File: src/rtl/csr_regmap_pkg.sv
// Shared address map, status bit positions and FSM encoding for the CSR
// register-map responder.
package csr_regmap_pkg;

    localparam logic [10:0] GPR_BASE     = 11'h000;
    localparam logic [10:0] ID_OFFS      = 11'h100;
    localparam logic [10:0] STATUS_OFFS  = 11'h104;
    localparam logic [10:0] EVT_CNT_OFFS = 11'h108;

    localparam int unsigned PROTO_ERR_BIT = 31;

    typedef enum logic [1:0] {
        IDLE = 2'd0,
        WAIT = 2'd1,
        RESP = 2'd2
    } resp_state_e;

    function automatic logic [31:0] merge_bits(input logic [31:0] old_v,
                                               input logic [31:0] wdata,
                                               input logic [31:0] biten);
        return (old_v & ~biten) | (wdata & biten);
    endfunction

endpackage

File: src/rtl/csr_sat_counter.sv
// Saturating up-counter; clear takes priority over increment.
module csr_sat_counter #(
    parameter int unsigned DATA_WIDTH = 32
) (
    input  logic                  clk,
    input  logic                  rst,
    input  logic                  inc,
    input  logic                  clr,
    output logic [DATA_WIDTH-1:0] count
);

    logic [DATA_WIDTH-1:0] count_r;

    // Count register: reset/clear to zero, otherwise increment until all-ones.
    always_ff @(posedge clk) begin
        if (rst) begin
            count_r <= {DATA_WIDTH{1'b0}};
        end else if (clr) begin
            count_r <= {DATA_WIDTH{1'b0}};
        end else if (inc && (count_r != {DATA_WIDTH{1'b1}})) begin
            count_r <= count_r + {{(DATA_WIDTH-1){1'b0}}, 1'b1};
        end else begin
            count_r <= count_r;
        end
    end

    assign count = count_r;

endmodule

File: src/rtl/csr_regmap_responder.sv
// Bus target with a small CSR file (GPRs, ID, W1C status, event counter) that
// answers each single-cycle request after a fixed, registered latency.
module csr_regmap_responder
    import csr_regmap_pkg::*;
#(
    parameter int unsigned        DATA_WIDTH   = 32,
    parameter int unsigned        ADDR_WIDTH   = 11,
    parameter int unsigned        NUM_REGS     = 8,
    parameter int unsigned        RESP_LATENCY = 1,
    parameter logic [DATA_WIDTH-1:0] ID_VALUE  = 32'hC5A0_0001,
    parameter int unsigned        EVT_WIDTH    = 8
) (
    input  logic                           clk,
    input  logic                           rst,
    input  logic                           bus_req,
    input  logic                           bus_req_is_wr,
    input  logic [ADDR_WIDTH-1:0]          bus_addr,
    input  logic [DATA_WIDTH-1:0]          bus_wr_data,
    input  logic [DATA_WIDTH-1:0]          bus_wr_biten,
    output logic                           bus_ready,
    output logic [DATA_WIDTH-1:0]          bus_rd_data,
    output logic                           bus_err,
    input  logic [EVT_WIDTH-1:0]           hw_event,
    output logic [NUM_REGS*DATA_WIDTH-1:0] reg_q,
    output logic                           irq
);

    localparam int unsigned           WIDX_W = ADDR_WIDTH - 2;
    localparam logic [DATA_WIDTH-1:0] ZERO   = {DATA_WIDTH{1'b0}};
    localparam logic [DATA_WIDTH-1:0] ONE    = {{(DATA_WIDTH-1){1'b0}}, 1'b1};
    localparam logic [DATA_WIDTH-1:0] STATUS_MASK =
        (ONE << PROTO_ERR_BIT) | ((ONE << EVT_WIDTH) - ONE);

    resp_state_e           state_r;
    logic [3:0]            wait_cnt_r;
    logic [DATA_WIDTH-1:0] gpr_r [NUM_REGS];
    logic [DATA_WIDTH-1:0] status_r, status_next_s, status_set_s, status_clr_s;
    logic [DATA_WIDTH-1:0] evt_cnt_s, gpr_rd_s, rd_data_s;
    logic [DATA_WIDTH-1:0] resp_data_r, bus_rd_data_r;
    logic                  resp_err_r, bus_ready_r, bus_err_r, irq_r;
    logic [ADDR_WIDTH-1:0] gpr_offs_s;
    logic [WIDX_W-1:0]     word_idx_s;
    logic [NUM_REGS-1:0]   gpr_sel_s;
    logic                  aligned_s, gpr_hit_s, id_hit_s, status_hit_s, cnt_hit_s;
    logic                  err_s, accept_s, wr_accept_s, proto_viol_s, cnt_clr_s;

    // Address decode, read mux and next-state of the W1C status register.
    always_comb begin
        gpr_offs_s   = bus_addr - ADDR_WIDTH'(GPR_BASE);
        word_idx_s   = gpr_offs_s[ADDR_WIDTH-1:2];
        aligned_s    = (bus_addr[1:0] == 2'b00);
        gpr_hit_s    = aligned_s && (word_idx_s < WIDX_W'(NUM_REGS));
        id_hit_s     = aligned_s && (bus_addr == ADDR_WIDTH'(ID_OFFS));
        status_hit_s = aligned_s && (bus_addr == ADDR_WIDTH'(STATUS_OFFS));
        cnt_hit_s    = aligned_s && (bus_addr == ADDR_WIDTH'(EVT_CNT_OFFS));
        err_s        = !(gpr_hit_s || id_hit_s || status_hit_s || cnt_hit_s)
                       || (id_hit_s && bus_req_is_wr);

        gpr_sel_s = {NUM_REGS{1'b0}};
        gpr_rd_s  = ZERO;
        for (int i = 0; i < NUM_REGS; i++) begin
            gpr_sel_s[i] = gpr_hit_s && (word_idx_s == WIDX_W'(i));
            gpr_rd_s     = gpr_rd_s | (gpr_r[i] & {DATA_WIDTH{gpr_sel_s[i]}});
        end

        if (err_s) begin
            rd_data_s = ZERO;
        end else if (gpr_hit_s) begin
            rd_data_s = gpr_rd_s;
        end else if (id_hit_s) begin
            rd_data_s = ID_VALUE;
        end else if (status_hit_s) begin
            rd_data_s = status_r & STATUS_MASK;
        end else if (cnt_hit_s) begin
            rd_data_s = evt_cnt_s;
        end else begin
            rd_data_s = ZERO;
        end

        // Requests outside IDLE are dropped and only flag PROTO_ERR.
        accept_s     = bus_req && (state_r == IDLE) && !err_s;
        wr_accept_s  = accept_s && bus_req_is_wr;
        proto_viol_s = bus_req && (state_r != IDLE);
        cnt_clr_s    = wr_accept_s && cnt_hit_s && (|bus_wr_biten);

        status_clr_s  = (wr_accept_s && status_hit_s) ? (bus_wr_data & bus_wr_biten) : ZERO;
        status_set_s  = (proto_viol_s ? (ONE << PROTO_ERR_BIT) : ZERO)
                        | {{(DATA_WIDTH-EVT_WIDTH){1'b0}}, hw_event};
        // Hardware set is OR-ed after the clear so it wins on a collision.
        status_next_s = ((status_r & ~status_clr_s) | status_set_s) & STATUS_MASK;
    end

    // General-purpose registers with bit-enabled writes.
    always_ff @(posedge clk) begin
        if (rst) begin
            for (int i = 0; i < NUM_REGS; i++) begin
                gpr_r[i] <= ZERO;
            end
        end else begin
            for (int i = 0; i < NUM_REGS; i++) begin
                if (wr_accept_s && gpr_sel_s[i]) begin
                    gpr_r[i] <= merge_bits(gpr_r[i], bus_wr_data, bus_wr_biten);
                end
            end
        end
    end

    // Status register and its registered interrupt summary.
    always_ff @(posedge clk) begin
        if (rst) begin
            status_r <= ZERO;
            irq_r    <= 1'b0;
        end else begin
            status_r <= status_next_s;
            irq_r    <= |status_r;
        end
    end

    csr_sat_counter #(.DATA_WIDTH(DATA_WIDTH)) u_evt_cnt (
        .clk   (clk),
        .rst   (rst),
        .inc   (|hw_event),
        .clr   (cnt_clr_s),
        .count (evt_cnt_s)
    );

    // Response FSM: capture at request, wait out the latency, pulse ready.
    always_ff @(posedge clk) begin
        if (rst) begin
            state_r       <= IDLE;
            wait_cnt_r    <= 4'd0;
            resp_data_r   <= ZERO;
            resp_err_r    <= 1'b0;
            bus_ready_r   <= 1'b0;
            bus_rd_data_r <= ZERO;
            bus_err_r     <= 1'b0;
        end else begin
            case (state_r)
                IDLE: begin
                    bus_ready_r   <= 1'b0;
                    bus_rd_data_r <= ZERO;
                    bus_err_r     <= 1'b0;
                    if (bus_req) begin
                        resp_data_r <= rd_data_s;
                        resp_err_r  <= err_s;
                        if (RESP_LATENCY == 1) begin
                            state_r       <= RESP;
                            bus_ready_r   <= 1'b1;
                            bus_rd_data_r <= rd_data_s;
                            bus_err_r     <= err_s;
                        end else begin
                            state_r    <= WAIT;
                            wait_cnt_r <= 4'(RESP_LATENCY - 1);
                        end
                    end
                end
                WAIT: begin
                    if (wait_cnt_r == 4'd1) begin
                        state_r       <= RESP;
                        bus_ready_r   <= 1'b1;
                        bus_rd_data_r <= resp_data_r;
                        bus_err_r     <= resp_err_r;
                    end else begin
                        wait_cnt_r <= wait_cnt_r - 4'd1;
                    end
                end
                RESP: begin
                    state_r       <= IDLE;
                    bus_ready_r   <= 1'b0;
                    bus_rd_data_r <= ZERO;
                    bus_err_r     <= 1'b0;
                end
                default: begin
                    state_r       <= IDLE;
                    bus_ready_r   <= 1'b0;
                    bus_rd_data_r <= ZERO;
                    bus_err_r     <= 1'b0;
                end
            endcase
        end
    end

    for (genvar g = 0; g < NUM_REGS; g++) begin : g_reg_q
        assign reg_q[g*DATA_WIDTH +: DATA_WIDTH] = gpr_r[g];
    end

    assign bus_ready   = bus_ready_r;
    assign bus_rd_data = bus_rd_data_r;
    assign bus_err     = bus_err_r;
    assign irq         = irq_r;

endmodule

File: config.mk
export PLATFORM = ihp-sg13g2
export DESIGN_NAME = csr_regmap_responder
export DESIGN_NICKNAME = d
export VERILOG_FILES = /design/src/rtl/csr_regmap_pkg.sv /design/src/rtl/csr_sat_counter.sv /design/src/rtl/csr_regmap_responder.sv
export SDC_FILE = /design/constraint.sdc
export NUM_CORES = 1
export LEC_CHECK = 0
export CAP_MARGIN = 20
export CELL_PAD_IN_SITES_DETAIL_PLACEMENT = 0
export CELL_PAD_IN_SITES_GLOBAL_PLACEMENT = 2
export CORE_MARGIN = 22
export CORE_UTILIZATION = 25
export DETAILED_ROUTE_END_ITERATION = 8
export DONT_BUFFER_PORTS = 1
export PLACE_DENSITY = 0.64
export SYNTH_ARGS = -nofsm -noshare
export SYNTH_HDL_FRONTEND = slang
export SYNTH_SLANG_ARGS = --single-unit
File: constraint.sdc
create_clock -name clk -period 2.2 [get_ports clk]
set_input_delay 0.33 -clock clk [delete_from_list [all_inputs] [get_ports clk]]
set_output_delay 0.33 -clock clk [all_outputs]
set_load 0.01 [all_outputs]
==> impl_metrics.json <==
{
  "status": "complete, no violations",
  "critPathCaptureType": "register",
  "fin_tns_setup_ns": 0,
  "h-tree-depth": 3,
  "drtAntennaViolNets": 0,
  "drt-metal2-wl_mm": 61.7,
  "synthesis.area_um2": 33500,
  "hp-start": "rst",
  "synth_seq_area_share_pct": 48.6,
  "tritoncts": "built",
  "worst_pin_slew_ns": 0.487,
  "remaining_drc_errors": 0,
  "die_area_um2": 168000,
  "path_cells": "nand3b_1 -> buf_1 -> nor3_1 -> buf_4 -> nand3_1 -> o21ai_1 -> buf_1 -> a21oi_1",
  "drt_iter0_markers": 1068,
  "rsz0062_at_grt": "no",
  "setup-violations-final": 0,
  "core_um2": 133000,
  "antenna_found_initial": 0,
  "synth.avg_cell_area_um2": 16.4,
  "hold_viol_final": 0,
  "min_period_over_period_pct": 86.5,
  "p_total_mw": 14.5,
  "dr_wl_metal4_mm": 3.72,
  "cpPeakStageDelay_ns": 0.41,
  "start_util_pct": 25.3,
  "ctsHoldBuffers": 0,
  "arrival_ns": 2.07,
  "crit_type": "reg -> reg",
  "ctsLongestPathBuffers": 3,
  "antennaDiodeCount": 0,
  "grt-ovfl-total": 0,
  "finalNetCount": 2473,
  "post-route-util_pct": 28.4,
  "drive_above_1_share_pct": 4.98,
  "grt_max_degree": 47,
  "slew_viol_final": 0,
  "min_to": "status_r[7]",
  "postCtsSetupBuffers": 0,
  "port_buffers": 0,
  "ioPinCount": 378,
  "reg2reg_depth": 8,
  "placed_area_um2": 35100,
  "crit_required_ns": 2.37,
  "grt_pass1_vias": 16500,
  "hold_class": "in -> reg",
  "syn2layout_area_growth_pct": 12.3,
  "final.fill_count": 8934,
  "r2r_end": "u_evt_cnt.count[3]",
  "num_vias": 16700,
  "dp_cells": 2333,
  "wl_per_cell_um": 51.1,
  "cp_max_fo": 8,
  "min_period_ns": 1.90,
  "via_per_inst": 7.00,
  "clock-sinks": 333,
  "synth-seq-cells": 333,
  "final_cell_count_no_fill": 2391,
  "nWellTaps": 0,
  "die_y_um": 410,
  "routabilityCongestion": 0.541,
  "final_cell_area_um2": 37700,
  "layout_setup_ws_ns": 0.298,
  "whs_path_depth": 1,
  "grt_first_pass_wirelength_mm": 163,
  "dp_slack_ns": 0.163,
  "dpl.hpwl_mm": 97.3,
  "slew_headroom_pct": 80.6,
  "r2r-start": "state_r[1]",
  "clk_latency_ns": 0.30,
  "totalWireLength_mm": 122,
  "p_per_area_nw_per_um2": 386,
  "dr.pass1.iters": 5,
  "crit_buf_inv": 3,
  "peakVddDrop_mv": 10.8,
  "yosys_warnings": 1,
  "fmax_mhz": 526,
  "drv_fanout": 0,
  "critPathLaunchType": "register",
  "cts-buffers-inserted": 51,
  "holdWs_ns": 0.0904,
  "crit_slowest_cell": "o21ai_1",
  "grt_usage_pct": 9.18,
  "p_leak_nw": 6080,
  "path_common_cell": "buf_1",
  "synth_cells": 2049,
  "crit_family": "buffers and inverters",
  "clk_pin_slew_ns": 0.03,
  "ys_types": 35,
  "route.metal3.wl_mm": 56.5,
  "dieWidth_um": 410,
  "post_cts_resized": 0,
  "rrSetupSlack_ns": 0.30,
  "clockRootBuffer": "buf_16",
  "rows": 96,
  "fin_skew_ns": 0.0140,
  "max_cap_viol_count": 0
}
[power breakdown]
part / switching (mW) / internal [mW] / total (mW)
combinational: 0.320 / 0.119 / 0.439
sequential: 0.0113 / 8.22 / 8.23
clock: 2.07 / 3.80 / 5.87
[worst max-delay path by stage]
stage,end,slack [ns],startpoint,cells after the start
after global placement,u_evt_cnt.count[24],0.15,bus_addr[6],7
after CTS,u_evt_cnt.count[24],0.32,state_r[1],8
final,u_evt_cnt.count[3],0.30,state_r[1],8
after floorplan,gpr_r[0][129],0.56,bus_addr[6],10
after detailed placement,bus_rd_data[4],0.16,bus_addr[6],7
after global routing,u_evt_cnt.count[24],0.13,state_r[1],8
[placed cells by master (no fill, tap or decap), types with 9 or more instances in the layout]
cell type,n
a22oi_1,64
a21oi_1,171
nand4_1,25
mux4_1,15
buf_4,11
nand2_1,47
and3_1,9
o21ai_1,308
mux2_1,42
nor2_1,72
nor4_1,46
dfrbpq_1,333
buf_16,57
nor3_1,75
tiehi,333
and2_1,49
or3_1,22
a21o_1,97
nand2b_1,100
buf_2,36
inv_1,83
a221oi_1,29
buf_1,170
nor2b_1,12
nand3_1,135
[synth_stat cells, drive strengths merged]
cell type,n,area [um2]
nor2,73,533
nor2b,12,109
o21ai,308,2790
dfrbpq,333,16300
and4,8,116
nand4,25,272
a21o,97,1230
nor4,51,610
mux4,15,572
a221oi,29,421
nand3,135,1220
mux2,42,762
xor2,7,102
and2,49,445
or4,8,116
nor3,76,697
buf,271,2740
nand2,48,352
or3,22,279
a21oi,171,1550
a22oi,64,694
nand2b,100,907
nand3b,5,63.5
tiehi,1,7.26
and3,9,114
or2,7,63.5
inv,83,452
[cells by family (layout without fill, tap and decap cells)]
| logic type | after synthesis | in the layout | share of synthesized area (%) |
|---|---|---|---|
| AOI/OAI and AO/OA | 669 | 669 | 20.0 |
| DFF | 333 | 333 | 48.6 |
| other | 1 | 333 | 0.0216 |
| muxes | 57 | 57 | 3.98 |
| buffers and inverters | 354 | 364 | 9.51 |
| and+or+nand+nor | 628 | 628 | 17.6 |
| xor gates and xnor gates | 7 | 7 | 0.303 |
[final cells by class]
class | instances | area (um2) | area share [%]
inverter | 83 | 452 | 1.20
tie | 333 | 2420 | 6.41
timing repair buffer | 223 | 1860 | 4.94
sequential | 333 | 16300 | 43.3
clock buffer | 58 | 2610 | 6.92
multi-input combinational | 1361 | 14000 | 37.2
[flip-flops by register name (all words and copies together) (netlist names)]
register and cells:
bus_rd_data 32, state_r 1, gpr_r 256, u_evt_cnt.count 32, bus_ready 1, status_r 9
bus_err 1, irq 1
[routing by layer]
| metal | up-vias | global-route usage, % | share of wire [%] |
|---|---|---|---|
| Metal5 | - | 0.0406 | 0.15 |
| Metal3 | 516 | 15.3 | 46 |
| Metal1 | 7867 | - | - |
| Metal2 | 8337 | 21.9 | 51 |
| Metal4 | 11 | 0.121 | 3.0 |
No activity file was read; power rests on OpenSTA's default activity.
